--- src/rtl/qspi_shift_engine.sv ---
// qspi_shift_engine: QSPI TX serialiser / RX deserialiser over 1, 2 or 4 IO lanes.
// MODE_ZERO counts dummy cycles without touching the pads or the RX word.
module qspi_shift_engine #(
    parameter int DATA_W = 32,
    parameter int LEN_W  = $clog2(DATA_W) + 1
) (
    input  logic              clk_i,
    input  logic              reset_i,
    input  logic              start_i,
    input  logic [1:0]        mode_i,
    input  logic              dir_i,
    input  logic [LEN_W-1:0]  len_i,
    input  logic [DATA_W-1:0] tx_data_i,
    input  logic              shift_tick_i,
    input  logic [3:0]        io_in_i,
    output logic [3:0]        io_out_o,
    output logic [3:0]        io_oe_o,
    output logic [DATA_W-1:0] rx_data_o,
    output logic [2:0]        lane_w_o,
    output logic              busy_o,
    output logic              done_o
);
    localparam logic [1:0] MODE_ZERO   = 2'd0;
    localparam logic [1:0] MODE_SINGLE = 2'd1;
    localparam logic [1:0] MODE_DUAL   = 2'd2;
    localparam logic [1:0] MODE_QUAD   = 2'd3;

    localparam logic [1:0] IDLE  = 2'd0;
    localparam logic [1:0] SHIFT = 2'd1;
    localparam logic [1:0] DONE  = 2'd2;

    logic [1:0]        state_q, state_d;
    logic [1:0]        mode_q, mode_d;
    logic              dir_q, dir_d;
    logic [DATA_W-1:0] tx_q, tx_d;
    logic [DATA_W-1:0] rx_q, rx_d;
    logic [2:0]        lane_q, lane_d;
    logic [LEN_W-1:0]  ticks_q, ticks_d;

    logic [LEN_W-1:0]  len_c, ticks_n;
    logic [2:0]        lane_n;
    logic              shifting;

    assign len_c   = (len_i > LEN_W'(DATA_W)) ? LEN_W'(DATA_W) : len_i;
    assign lane_n  = (mode_i == MODE_ZERO)   ? 3'd0 :
                     (mode_i == MODE_SINGLE) ? 3'd1 :
                     (mode_i == MODE_DUAL)   ? 3'd2 : 3'd4;
    // Dummy cycles are not clamped; data modes round up to whole lane groups.
    assign ticks_n = (mode_i == MODE_ZERO)   ? len_i :
                     (mode_i == MODE_SINGLE) ? len_c :
                     (mode_i == MODE_DUAL)   ? (len_c + LEN_W'(1)) >> 1 :
                                               (len_c + LEN_W'(3)) >> 2;

    always_comb begin
        state_d = state_q;
        mode_d  = mode_q;
        dir_d   = dir_q;
        tx_d    = tx_q;
        rx_d    = rx_q;
        lane_d  = lane_q;
        ticks_d = ticks_q;
        if (state_q == IDLE && start_i) begin
            mode_d  = mode_i;
            dir_d   = dir_i;
            tx_d    = tx_data_i;
            rx_d    = '0;
            lane_d  = lane_n;
            ticks_d = ticks_n;
            state_d = (ticks_n == '0) ? DONE : SHIFT;
        end else if (state_q == SHIFT && shift_tick_i) begin
            rx_d    = (mode_q == MODE_SINGLE) ? {rx_q[DATA_W-2:0], io_in_i[1]} :
                      (mode_q == MODE_DUAL)   ? {rx_q[DATA_W-3:0], io_in_i[1:0]} :
                      (mode_q == MODE_QUAD)   ? {rx_q[DATA_W-5:0], io_in_i} : rx_q;
            tx_d    = tx_q << lane_q;
            ticks_d = ticks_q - LEN_W'(1);
            state_d = (ticks_q == LEN_W'(1)) ? DONE : SHIFT;
        end else if (state_q == DONE) begin
            state_d = IDLE;
        end
    end

    always_ff @(posedge clk_i or posedge reset_i) begin
        if (reset_i) begin
            state_q <= IDLE;
            mode_q  <= MODE_ZERO;
            dir_q   <= 1'b0;
            tx_q    <= '0;
            rx_q    <= '0;
            lane_q  <= '0;
            ticks_q <= '0;
        end else begin
            state_q <= state_d;
            mode_q  <= mode_d;
            dir_q   <= dir_d;
            tx_q    <= tx_d;
            rx_q    <= rx_d;
            lane_q  <= lane_d;
            ticks_q <= ticks_d;
        end
    end

    assign shifting  = (state_q == SHIFT);
    assign io_out_o  = !shifting                 ? 4'b0000 :
                       (mode_q == MODE_SINGLE)   ? {3'b000, tx_q[DATA_W-1]} :
                       (mode_q == MODE_DUAL)     ? {2'b00, tx_q[DATA_W-1 -: 2]} :
                       (mode_q == MODE_QUAD)     ? tx_q[DATA_W-1 -: 4] : 4'b0000;
    assign io_oe_o   = !shifting                         ? 4'b0000 :
                       (mode_q == MODE_SINGLE)           ? 4'b0001 :
                       (mode_q == MODE_DUAL && !dir_q)   ? 4'b0011 :
                       (mode_q == MODE_QUAD && !dir_q)   ? 4'b1111 : 4'b0000;
    assign rx_data_o = rx_q;
    assign lane_w_o  = lane_q;
    assign busy_o    = shifting;
    assign done_o    = (state_q == DONE);
endmodule
--- config.mk ---
export PLATFORM = ihp-sg13g2
export DESIGN_NAME = qspi_shift_engine
export DESIGN_NICKNAME = d
export VERILOG_FILES = /design/src/rtl/qspi_shift_engine.sv
export SDC_FILE = /design/constraint.sdc
export NUM_CORES = 1
export LEC_CHECK = 0
export BUFFER_PORTS_ARGS = -buffer_cell sg13g2_buf_2
export CAP_MARGIN = 20
export CORE_UTILIZATION = 40
export DETAILED_ROUTE_END_ITERATION = 6
export PLACE_DENSITY = 0.62
export SLEW_MARGIN = 5
export SYNTH_ARGS = -nofsm -noshare
export SYNTH_HDL_FRONTEND = slang
export SYNTH_SLANG_ARGS = --single-unit
--- constraint.sdc ---
create_clock -name clk_i -period 5 [get_ports clk_i]
set_clock_uncertainty 0.1 [all_clocks]
set_input_delay 0.75 -clock clk_i [delete_from_list [all_inputs] [get_ports clk_i]]
set_output_delay 0.75 -clock clk_i [all_outputs]
set_load 0.05 [all_outputs]
==> results of run 1 <==
[per-stage QoR]
step	worst slack, ns	util	total power [mW]
after detailed placement	2.51	0.432	3.20
after global routing	2.54	0.462	4.10
after global placement	2.59	0.432	3.16
after floorplan	2.59	-	2.87
final	2.66	0.462	3.88
after CTS	2.64	0.462	3.89
[per-layer routing]
| layer | up-vias | part of all wire | GRT usage |
|---|---|---|---|
| Metal1 | 2692 | - | - |
| Metal2 | 2412 | 0.52 | 0.181 |
| Metal3 | 110 | 0.46 | 0.119 |
| Metal4 | 2 | 0.024 | 0.000463 |
| Metal5 | - | 0.000094 | 0 |
[cell usage after synthesis, types with 2 or more instances]
library cell,count,area (um^2)
sg13g2_and4_1,3,43.5
sg13g2_buf_8,12,283
sg13g2_nor2_1,20,145
sg13g2_nand3b_1,2,25.4
sg13g2_a221oi_1,29,421
sg13g2_and2_1,8,72.6
sg13g2_nand2b_1,29,263
sg13g2_inv_1,13,70.8
sg13g2_a21oi_2,2,29.0
sg13g2_inv_2,2,14.5
sg13g2_a22oi_1,32,347
sg13g2_nor2_2,3,32.7
sg13g2_buf_2,28,254
sg13g2_nand3_1,29,263
sg13g2_o21ai_1,69,626
sg13g2_a21o_1,35,445
sg13g2_a21oi_1,43,390
sg13g2_dfrbpq_1,78,3820
sg13g2_nor3_2,7,114
sg13g2_nor3_1,10,90.7
sg13g2_buf_4,9,131
sg13g2_buf_1,22,160
sg13g2_nor2b_1,18,163
sg13g2_mux2_1,87,1580
sg13g2_nand4_1,3,32.7
sg13g2_xnor2_1,3,43.5
sg13g2_nand2_1,53,385
[registers in the layout (all words and copies together) (netlist names)]
register / cells
rx_data_o: 32
tx_q: 32
lane_w_o: 3
mode_q: 2
state_q: 2
dir_q: 1
ticks_q: 6
[cell families after synthesis]
kind of cell / count (synthesis)
AOI/OAI and AO/OA: 210
and+or+nand+nor: 191
muxes: 87
buffers and inverters: 86
DFF: 78
xor gates and xnor gates: 4
[path summary, 6_finish.rpt]
kind	startpoint	endpoint	slack (ns)	depth (start not counted)
hold / removal	dir_q$_DFFE_PP0P_	dir_q$_DFFE_PP0P_	0.22	1
setup reg to reg	state_q[0]$_DFFE_PP0P_	rx_data_o[22]$_DFFE_PP0P_	3.01	11
max in group asynchronous	reset_i	tx_q[18]$_DFFE_PP0P_	3.46	5
min in group asynchronous	reset_i	rx_data_o[3]$_DFFE_PP0P_	0.79	3
hold reg to reg	dir_q$_DFFE_PP0P_	dir_q$_DFFE_PP0P_	0.22	1
setup / recovery	mode_q[0]$_DFFE_PP0P_	io_oe_o[0]	2.66	5
[power groups by stage]
| stage | Clock, mW | Combinational, mW | Sequential [mW] |
|---|---|---|---|
| 6_report | 0.680 | 1.79 | 1.41 |
| 5_1_grt | 0.712 | 1.95 | 1.44 |
| 4_1_cts | 0.688 | 1.79 | 1.41 |
| 3_5_place_dp | 0 | 1.78 | 1.42 |
| 3_3_place_gp | 0 | 1.74 | 1.42 |
| 2_1_floorplan | 0 | 1.35 | 1.52 |
[cell type report]
cell class                      count  share of cell area
Clock inverter                      2            0.000926
Sequential cell                    78               0.325
Inverter                           15             0.00725
Timing Repair Buffer              182               0.127
Multi-Input combinational cell    492               0.476
Clock buffer                       17              0.0637
==> insert_results.sql, run 1 <==
INSERT INTO impl_metrics (metric_group, metric, value, unit) VALUES
('global_route', 'grt_first_pass_wirelength', '33.5', 'mm'),
('route', 'antenna_violating_nets_post_route', '0', ''),
('die', 'floorplan.tapcells', '0', ''),
('finish', 'layout_commonest_cell', 'sg13g2_buf_2', ''),
('die', 'die_w', '196', 'um'),
('clocking', 'clk_path_buf_depth', '2', ''),
('route', 'detail_route.drc_violations', '0', ''),
('worst_setup_path', 'worstPathBufferInverterCount', '3', ''),
('worst_setup_path', 'critical_path.max_stage_delay', '0.33', 'ns'),
('route', 'detail_route.wirelength.metal2', '11.0', 'mm'),
('global_route', 'groute.usage.overall', '0.0735', ''),
('route', 'first_iter_violations', '279', ''),
('worst_setup_path', 'critPathSlowestCell', 'sg13g2_nor2b_1', ''),
('synthesis', 'synth.distinct_cells', '34', ''),
('sta', 'final-setup-viol-count', '0', ''),
('sta', 'timing.final.crit_share', '0.469', ''),
('global_route', 'grt-ovfl-total', '0', ''),
('finish', 'multi_input_comb_area', '5600', 'um^2'),
('synthesis', 'synthCells', '656', ''),
('worst_setup_path', 'worst_path_dominant_cell_family', 'buffers and inverters', ''),
('clocking', 'ctsHoldBuffers', '0', ''),
('sta', 'hold_violations', '0', ''),
('route', 'route.metal4.wl', '511', 'um'),
('sta', 'total_count_of_max_transition_violations_in_the_final_report', '0', ''),
('power', 'logic_pwr_share', '0.461', ''),
('finish', 'layout.cells.most_common_list', '93 x sg13g2_buf_2, 89 x sg13g2_buf_1, 87 x sg13g2_mux2_1', ''),
('run_status', 'status', 'complete, but fails checks', ''),
('finish', 'fillCellCount', '1527', ''),
('synthesis', 'main_combinational_cell_family_by_area_after_synthesis', 'compound AO/OA/AOI/OAI gates', ''),
('worst_setup_path', 'critical_path_arrival', '1.49', 'ns'),
('clocking', 'clock_sinks', '78', ''),
('worst_setup_path', 'cp_launch_type', 'flop', ''),
('sta', 'fanout_violations', '1', ''),
('global_route', 'number_of_global_route_vias_before_repair', '5252', ''),
('worst_setup_path', 'cpMostUsedCell', 'sg13g2_buf_1', ''),
('sta', 'worst_hold_slack', '0.220', 'ns'),
('synthesis', 'synthesis.nets', '705', ''),
('worst_setup_path', 'worstPathMaxFanout', '8', ''),
('power', 'clkPwrFrac', '0.175', ''),
('synthesis', 'yosys_synthesis_warning_count', '1', ''),
('die', 'die_h', '196', 'um'),
('sta', 'setup_repair_after_global_routing_missed_its_margin', 'false', ''),
('worst_setup_path', 'endpoint_kind', 'output port', ''),
('min_path', 'min-delay-path-class', 'reg -> reg', ''),
('die', 'core-area', '25500', 'um^2'),
('finish', 'final_cells', '786', ''),
('synthesis', 'synth.avg_cell_area', '15.8', 'um^2'),
('placement', 'place.gp.congestion', '0.525', ''),
('synthesis', 'post_synth_xor_area_fraction', '0.00562', ''),
('power', 'power_leakage', '924', 'nW'),
('worst_setup_path', 'worst-setup-path-type', 'reg -> out', ''),
('run_status', 'violations', 'fanout limit', ''),
('synthesis', 'seq_area_frac_synth', '0.370', ''),
('power', 'ir_worst_vdd', '9570', 'uV'),
('clocking', 'cts_tree', 'done', ''),
('clocking', 'cts_resized', '0', ''),
('placement', 'dp_hpwl', '16.9', 'mm'),
('sta', 'finalWorstPathRequiredPeriod', '2.34', 'ns'),
('finish', 'finish.net_count', '835', ''),
('route', 'detailroute.via_count', '5216', ''),
('job', 'timing.max_cap.violations', '0', ''),
('placement', 'dp_cells', '767', ''),
('route', 'detail_route.wirelength', '21.2', 'mm'),
('global_route', 'grt_antenna_before_repair', '0', ''),
('finish', 'antenna_cells', '0', ''),
('die', 'initial_util', '0.406', ''),
('clocking', 'ctsRootBufferMaster', 'sg13g2_buf_8', ''),
('route', 'vias_per_cell', '6.64', ''),
('die', 'floorplan.die_area', '38300', 'um^2'),
('synthesis', 'mappedNetlistArea', '10300', 'um^2'),
('synthesis', 'ys.flop_type', 'sg13g2_dfrbpq_1', '');
Note: power is estimated with default switching activity, not from simulation.
==> run 2: changes to the inputs <==
clock period = 2.2 ns   (was 5 ns; I/O delays follow)
==> run 2 against run 1 <==
  * The flow still finishes with violations (fanout limit)
  * First-iteration DRC count up 55%
  * Sequential power up 130%
  * Global-route usage up 0.31 points
  * Via count up 3.1%
  * Flip-flop and latch count unchanged
  * Routed wire length up 4.1%
==> insert_results.sql, run 2 (synthesis results as in run 1) <==
INSERT INTO impl_metrics (metric_group, metric, value, unit) VALUES
('min_path', 'holdPathEnd', 'tx_q[10]$_DFFE_PP0P_', ''),
('worst_setup_path', 'cpMostUsedCell', 'sg13g2_buf_1', ''),
('finish', 'final_cell_area', '11800', 'um^2'),
('power', 'power_density', '750', 'nW/um^2'),
('worst_setup_path', 'worstPathBufferInverterCount', '5', ''),
('sta', 'fanout_violations', '1', ''),
('sta', 'finalSetupTns', '0', 'ns'),
('clocking', 'ctsHoldBuffers', '0', ''),
('clocking', 'clk_path_buf_depth', '2', ''),
('clocking', 'cts_resized', '0', ''),
('clocking', 'cts-htree-levels', '4', ''),
('worst_setup_path', 'worst_path_dominant_cell_family', 'buffers and inverters', ''),
('finish', 'area_growth', '14.5', '%'),
('route', 'first_iter_violations', '432', ''),
('power', 'power_leakage', '915', 'nW'),
('clocking', 'cts_tree', 'done', ''),
('route', 'detail_route.wirelength', '22.1', 'mm'),
('die', 'die_h', '196', 'um'),
('global_route', 'groute.usage.overall', '0.0767', ''),
('route', 'antenna_violating_nets_post_route', '0', ''),
('global_route', 'number_of_global_route_vias_before_repair', '5305', ''),
('die', 'core-area', '25500', 'um^2'),
('global_route', 'grt-ovfl-total', '0', ''),
('min_path', 'holdCritStartpoint', 'tx_data_i[10]', ''),
('worst_setup_path', 'endpoint_kind', 'flop', ''),
('placement', 'postPlaceCellArea', '11100', 'um^2'),
('global_route', 'grt_antenna_before_repair', '0', ''),
('worst_setup_path', 'critPathSlowestCell', 'sg13g2_dfrbpq_1', ''),
('route', 'vias_per_cell', '6.76', ''),
('sta', 'timing.final.crit_share', '0.792', ''),
('finish', 'finalCoreUtilization', '0.465', ''),
('global_route', 'maximum_number_of_pins_on_one_net_before_global_route_repair', '17', ''),
('clocking', 'ctsRootBufferMaster', 'sg13g2_buf_8', ''),
('placement', 'dp_hpwl', '17.6', 'mm'),
('route', 'wl_per_cell', '27.8', 'um'),
('die', 'initial_util', '0.406', ''),
('sta', 'total_count_of_max_transition_violations_in_the_final_report', '0', ''),
('worst_setup_path', 'critical_path_arrival', '1.80', 'ns'),
('sta', 'final_critical_path_setup_slack', '0.457', 'ns'),
('global_route', 'grt_first_pass_wirelength', '35.0', 'mm'),
('worst_setup_path', 'rr_startpoint', 'state_q[0]$_DFFE_PP0P_', ''),
('finish', 'layout.cells.most_common_list', '96 x sg13g2_buf_2, 96 x sg13g2_buf_1, 87 x sg13g2_mux2_1', ''),
('placement', 'place.gp.congestion', '0.500', ''),
('run_status', 'status', 'complete, but fails checks', ''),
('die', 'floorplan.tapcells', '0', ''),
('finish', 'fraction_of_layout_cells_with_a_size_suffix_above_1', '0.162', ''),
('worst_setup_path', 'ff2ff_path_depth', '10', ''),
('worst_setup_path', 'crit-reg2reg-capture', 'tx_q[12]$_DFFE_PP0P_', ''),
('placement', 'number_of_port_buffers', '93', ''),
('finish', 'antenna_cells', '0', ''),
('finish', 'finish.net_count', '845', ''),
('power', 'ir_worst_vdd', '16400', 'uV'),
('worst_setup_path', 'ff2ff_setup_slack', '0.46', 'ns'),
('sta', 'timing.fmax', '574', 'MHz'),
('job', 'timing.max_cap.violations', '0', ''),
('worst_setup_path', 'critical_path.max_stage_delay', '0.22', 'ns'),
('sta', 'final-setup-viol-count', '0', ''),
('run_status', 'violations', 'fanout limit', ''),
('route', 'detail_route.drc_violations', '0', ''),
('die', 'floorplan.die_area', '38300', 'um^2'),
('worst_setup_path', 'cp_launch_type', 'flop', ''),
('route', '1st_pass_router_iterations', '5', ''),
('die', 'std_cell_rows', '42', ''),
('clocking', 'clk_latency', '0.29', 'ns'),
('sta', 'slew_headroom', '0.902', ''),
('sta', 'hold_violations', '0', ''),
('sta', 'finalWorstPathRequiredPeriod', '1.74', 'ns'),
('clocking', 'clock_sinks', '78', ''),
('worst_setup_path', 'worstPathMaxFanout', '8', ''),
('die', 'die_w', '196', 'um'),
('power', 'p_total', '8.88', 'mW'),
('worst_setup_path', 'cp-startpoint', 'state_q[0]$_DFFE_PP0P_', ''),
('route', 'detailroute.via_count', '5379', ''),
('clocking', 'cts.reportedPaths.clkPinSlew', '0.03', 'ns'),
('clocking', 'postCtsSetupBuffers', '0', ''),
('clocking', 'cts-buffers-inserted', '17', ''),
('worst_setup_path', 'crit_required', '2.26', 'ns'),
('min_path', 'worst_hold_path.num_cells', '3', ''),
('sta', 'worst-slew-pin-transition', '0.245', 'ns'),
('sta', 'setup_repair_after_global_routing_missed_its_margin', 'false', ''),
('min_path', 'min-delay-path-class', 'in -> reg', ''),
('placement', 'placement.setup.worst_slack', '0.479', 'ns'),
('worst_setup_path', 'timing.critical_path.cells', 'nor2b_2 > nand2_2 > buf_1 > buf_1 > buf_1 > buf_1 > buf_1 > nand2b_1 > o21ai_1 > o21ai_1', ''),
('die', 'boundaryPins', '94', ''),
('worst_setup_path', 'worst-setup-path-type', 'reg -> reg', '');
## run 2: cell count changes in the layout (fill, tap and decap cells not counted)
cell,before,now
sg13g2_buf_1,89,96
sg13g2_buf_2,93,96
## run 2: area by class of cell
class                           instances  area (um^2)
Timing Repair Buffer                  192         1570
Fill cell                            1547        13600
Clock inverter                          2         10.9
Multi-Input combinational cell        492         5600
Sequential cell                        78         3820
Clock buffer                           17          749
Inverter                               15         85.3
## run 2: worst max path at each step
stage                            to  slack (ns)  cells after the start
6_report       tx_q[12]$_DFFE_PP0P_        0.46                     10
3_5_place_dp   tx_q[12]$_DFFE_PP0P_        0.48                     10
3_3_place_gp   tx_q[14]$_DFFE_PP0P_        0.56                     10
2_1_floorplan     dir_q$_DFFE_PP0P_        0.21                      1
5_1_grt        tx_q[12]$_DFFE_PP0P_        0.27                     10
4_1_cts        tx_q[12]$_DFFE_PP0P_        0.46                     10
## run 2: power breakdown
part | switching, mW | internal [mW] | total [mW]
combinational | 2.30 | 1.80 | 4.10
clock | 0.462 | 1.09 | 1.55
sequential | 0.406 | 2.82 | 3.23
## run 2: per-stage QoR
step                      hold WS, ns  instances
after floorplan                 0.196        656
after global placement          0.200        777
after detailed placement        0.206        777
after CTS                      0.0799        796
after global routing           0.0809        796
final                          0.0955        796
## run 2: layer usage
metal | wire (um) | vias up | track usage
Metal2 | 11700 | 2511 | 0.198
Metal3 | 9710 | 156 | 0.118
Metal1 | - | 2710 | -
Metal4 | 720 | 2 | 0.000348
Metal5 | 2 | - | 0
## run 2: worst min-delay path, stage by stage
cell and delay, ns:
sg13g2_buf_2 0.06, sg13g2_nand2_1 0.03, sg13g2_o21ai_1 0.04
==> run 3: changes to the inputs <==
PLACE_DENSITY = 0.65   (was 0.62)
clock period = 1.4 ns   (was 2.2 ns; I/O delays follow)
==> run 3 against run 2 <==
  * The run still ends with fanout limit unresolved
  * Clock power rose by 67%
  * Total power rose by 66%
  * First-iteration DRC count fell by 17%
  * Combinational power rose by 73%
  * Routed wire length rose by 2.0%
  * Core utilization rose by 4.1 points
  * Sequential share of layout area fell by 2.6 points
  * Critical path depth fell by 4
  * Critical endpoint is now io_oe_o[2]
  * Global-route usage rose by 0.056 points
  * Non-clock buffer count rose by 46
  * Largest cell class unchanged
  * Sequential power rose by 57%
  * Die area did not move
==> insert_results.sql, run 3 (synthesis results as in run 1) <==
INSERT INTO impl_metrics (metric_group, metric, value, unit) VALUES
('run_status', 'status', 'complete, but fails checks', ''),
('run_status', 'violations', 'fanout limit', ''),
('sta', 'final_critical_path_setup_slack', '0.0107', 'ns'),
('worst_setup_path', 'worst_path_dominant_cell_family', 'simple AND/OR/NAND/NOR gates', ''),
('finish', 'final_cells', '855', ''),
('worst_setup_path', 'ff2ff_path_depth', '5', ''),
('route', 'detail_route.wirelength', '22.5', 'mm'),
('finish', 'final_cell_area', '12900', 'um^2'),
('route', 'detail_route.drc_violations', '0', ''),
('worst_setup_path', 'worstPathMaxFanout', '6', ''),
('worst_setup_path', 'crit_required', '1.09', 'ns'),
('sta', 'timing.final.crit_share', '0.992', ''),
('finish', 'antenna_cells', '0', ''),
('route', '1st_pass_router_iterations', '4', ''),
('power', 'power_leakage', '873', 'nW'),
('sta', 'total_count_of_max_transition_violations_in_the_final_report', '0', ''),
('route', 'detailroute.via_count', '5493', ''),
('global_route', 'grt-ovfl-total', '0', ''),
('finish', 'finish.net_count', '891', ''),
('min_path', 'min-delay-path-class', 'in -> reg', ''),
('route', 'antenna_violating_nets_post_route', '0', ''),
('worst_setup_path', 'critical_path.max_stage_delay', '0.18', 'ns'),
('min_path', 'holdCritStartpoint', 'tx_data_i[27]', ''),
('worst_setup_path', 'crit-reg2reg-capture', 'tx_q[20]$_DFFE_PP0P_', ''),
('global_route', 'groute.usage.overall', '0.0772', ''),
('worst_setup_path', 'critical_path_arrival', '1.08', 'ns'),
('global_route', 'grt_antenna_before_repair', '0', ''),
('sta', 'setup_repair_after_global_routing_missed_its_margin', 'true', ''),
('global_route', 'grt_first_pass_wirelength', '35.5', 'mm'),
('die', 'initial_util', '0.406', ''),
('clocking', 'cts-buffers-inserted', '17', ''),
('die', 'die_h', '196', 'um'),
('placement', 'number_of_port_buffers', '93', ''),
('clocking', 'clock_sinks', '78', ''),
('clocking', 'cts.reportedPaths.clkPinSlew', '0.03', 'ns'),
('worst_setup_path', 'rr_startpoint', 'lane_w_o[1]$_DFFE_PP0P_', ''),
('sta', 'timing.fmax', '720', 'MHz'),
('global_route', 'number_of_global_route_vias_before_repair', '5511', ''),
('sta', 'worst-slew-pin-transition', '0.278', 'ns'),
('die', 'floorplan.tapcells', '0', ''),
('die', 'core-area', '25500', 'um^2'),
('worst_setup_path', 'cpMostUsedCell', 'sg13g2_buf_8', ''),
('placement', 'postPlaceCellArea', '11400', 'um^2'),
('finish', 'layout_commonest_cell', 'sg13g2_buf_2', ''),
('route', 'first_iter_violations', '358', ''),
('worst_setup_path', 'worst-setup-path-type', 'reg -> out', ''),
('sta', 'worst_hold_slack', '0.0270', 'ns'),
('die', 'boundaryPins', '94', ''),
('worst_setup_path', 'worstPathBufferInverterCount', '2', ''),
('job', 'timing.max_cap.violations', '0', ''),
('die', 'std_cell_rows', '42', ''),
('placement', 'dp_cells', '788', ''),
('worst_setup_path', 'cp_launch_type', 'flop', ''),
('sta', 'hold_violations', '0', ''),
('sta', 'final-setup-viol-count', '0', ''),
('clocking', 'clk_latency', '0.30', 'ns'),
('route', 'vias_per_cell', '6.42', ''),
('route', 'wl_per_cell', '26.4', 'um'),
('clocking', 'cts-htree-levels', '4', ''),
('clocking', 'cts_tree', 'done', ''),
('worst_setup_path', 'endpoint_kind', 'output port', ''),
('finish', 'fillCellCount', '1484', ''),
('sta', 'slew_headroom', '0.889', ''),
('die', 'floorplan.die_area', '38300', 'um^2'),
('placement', 'placement.setup.worst_slack', '0.0556', 'ns'),
('power', 'ir_worst_vdd', '13300', 'uV'),
('worst_setup_path', 'timing.critical_path.cells', 'nor2b_2 > buf_8 > nand2_2 > nor2_2 > and2_2 > buf_8', ''),
('finish', 'layout.cells.most_common_list', '111 x sg13g2_buf_2, 90 x sg13g2_buf_1, 87 x sg13g2_mux2_1', ''),
('clocking', 'clk_path_buf_depth', '2', ''),
('sta', 'fanout_violations', '1', ''),
('min_path', 'worst_hold_path.num_cells', '3', ''),
('sta', 'finalWorstPathRequiredPeriod', '1.39', 'ns'),
('die', 'die_w', '196', 'um'),
('power', 'power_density', '1150', 'nW/um^2'),
('clocking', 'ctsRootBufferMaster', 'sg13g2_buf_8', ''),
('finish', 'fraction_of_layout_cells_with_a_size_suffix_above_1', '0.208', ''),
('finish', 'finalCoreUtilization', '0.506', ''),
('global_route', 'maximum_number_of_pins_on_one_net_before_global_route_repair', '17', ''),
('placement', 'dp_hpwl', '17.4', 'mm'),
('worst_setup_path', 'ff2ff_setup_slack', '0.08', 'ns'),
('placement', 'place.gp.congestion', '0.507', ''),
('finish', 'area_growth', '24.7', '%'),
('min_path', 'holdPathEnd', 'tx_q[27]$_DFFE_PP0P_', ''),
('worst_setup_path', 'critPathSlowestCell', 'sg13g2_dfrbpq_2', '');
-- run 3: changes by cell type in the layout (fill, tap and decap cells not counted), sizes merged --
| cell | before | now |
|---|---|---|
| buf | 209 | 241 |
| dlygate4sd3 | 0 | 27 |
-- run 3: metal layers --
layer   wire, um  share of wire  vias up  GRT usage
Metal5         6        0.00027        -          0
Metal3      9360           0.42      149      0.114
Metal4       715          0.032        2   0.000811
Metal1         -              -     2819          -
Metal2     12500           0.55     2523      0.204
-- run 3: report_power, final --
part           internal [mW]  total (mW)  switching (mW)
registers               4.44        5.08           0.637
clock network           1.82        2.59           0.768
logic                   3.38        7.11            3.73
total                   9.64        14.8            5.13
-- run 3: how the worst max path moves through the flow --
| stage | startpoint | endpoint | slack, ns | depth (start not counted) |
|---|---|---|---|---|
| after floorplan | state_q[0]$_DFFE_PP0P_ | io_oe_o[3] | 0.03 | 6 |
| after global placement | mode_i[1] | state_q[1]$_DFFE_PP0P_ | 0.11 | 8 |
| after detailed placement | len_i[1] | state_q[0]$_DFFE_PP0P_ | 0.06 | 8 |
| after CTS | state_q[0]$_DFFE_PP0P_ | io_oe_o[2] | -0.005 | 6 |
| after global routing | state_q[0]$_DFFE_PP0P_ | io_oe_o[2] | -0.05 | 6 |
| final | state_q[0]$_DFFE_PP0P_ | io_oe_o[2] | 0.01 | 6 |
-- run 3: final cells by class --
class | count | area (um^2) | share of cell area
multi-input combinational | 492 | 5630 | 0.437
sequential | 78 | 3830 | 0.297
clock inverter | 2 | 10.9 | 0.000845
inverter | 15 | 87.1 | 0.00676
clock buffer | 30 | 844 | 0.0655
timing repair buffer | 238 | 2490 | 0.194
-- run 3: what timing repair did --
item                                    in CTS  in global routing
endpoints found under the hold margin       26                  1
pin swaps                                    1                  2
hold buffers                                26                  1
gates resized for setup                     10                 24
endpoints found under the setup margin       8                 39
setup buffers                                5                  3
-- run 3: tightest hold or removal path: cells and delay by family --
kind            cells  cell delay (ns)
simple gates        1             0.06
compound gates      1             0.05
buf+inv             1             0.06
-- run 3: metrics by stage --
step	power [mW]	TNS [ns]
after global placement	11.6	0
after CTS	14.6	-0.00926
after floorplan	10.3	0
final	14.8	0
after detailed placement	11.8	0
after global routing	15.6	-0.121
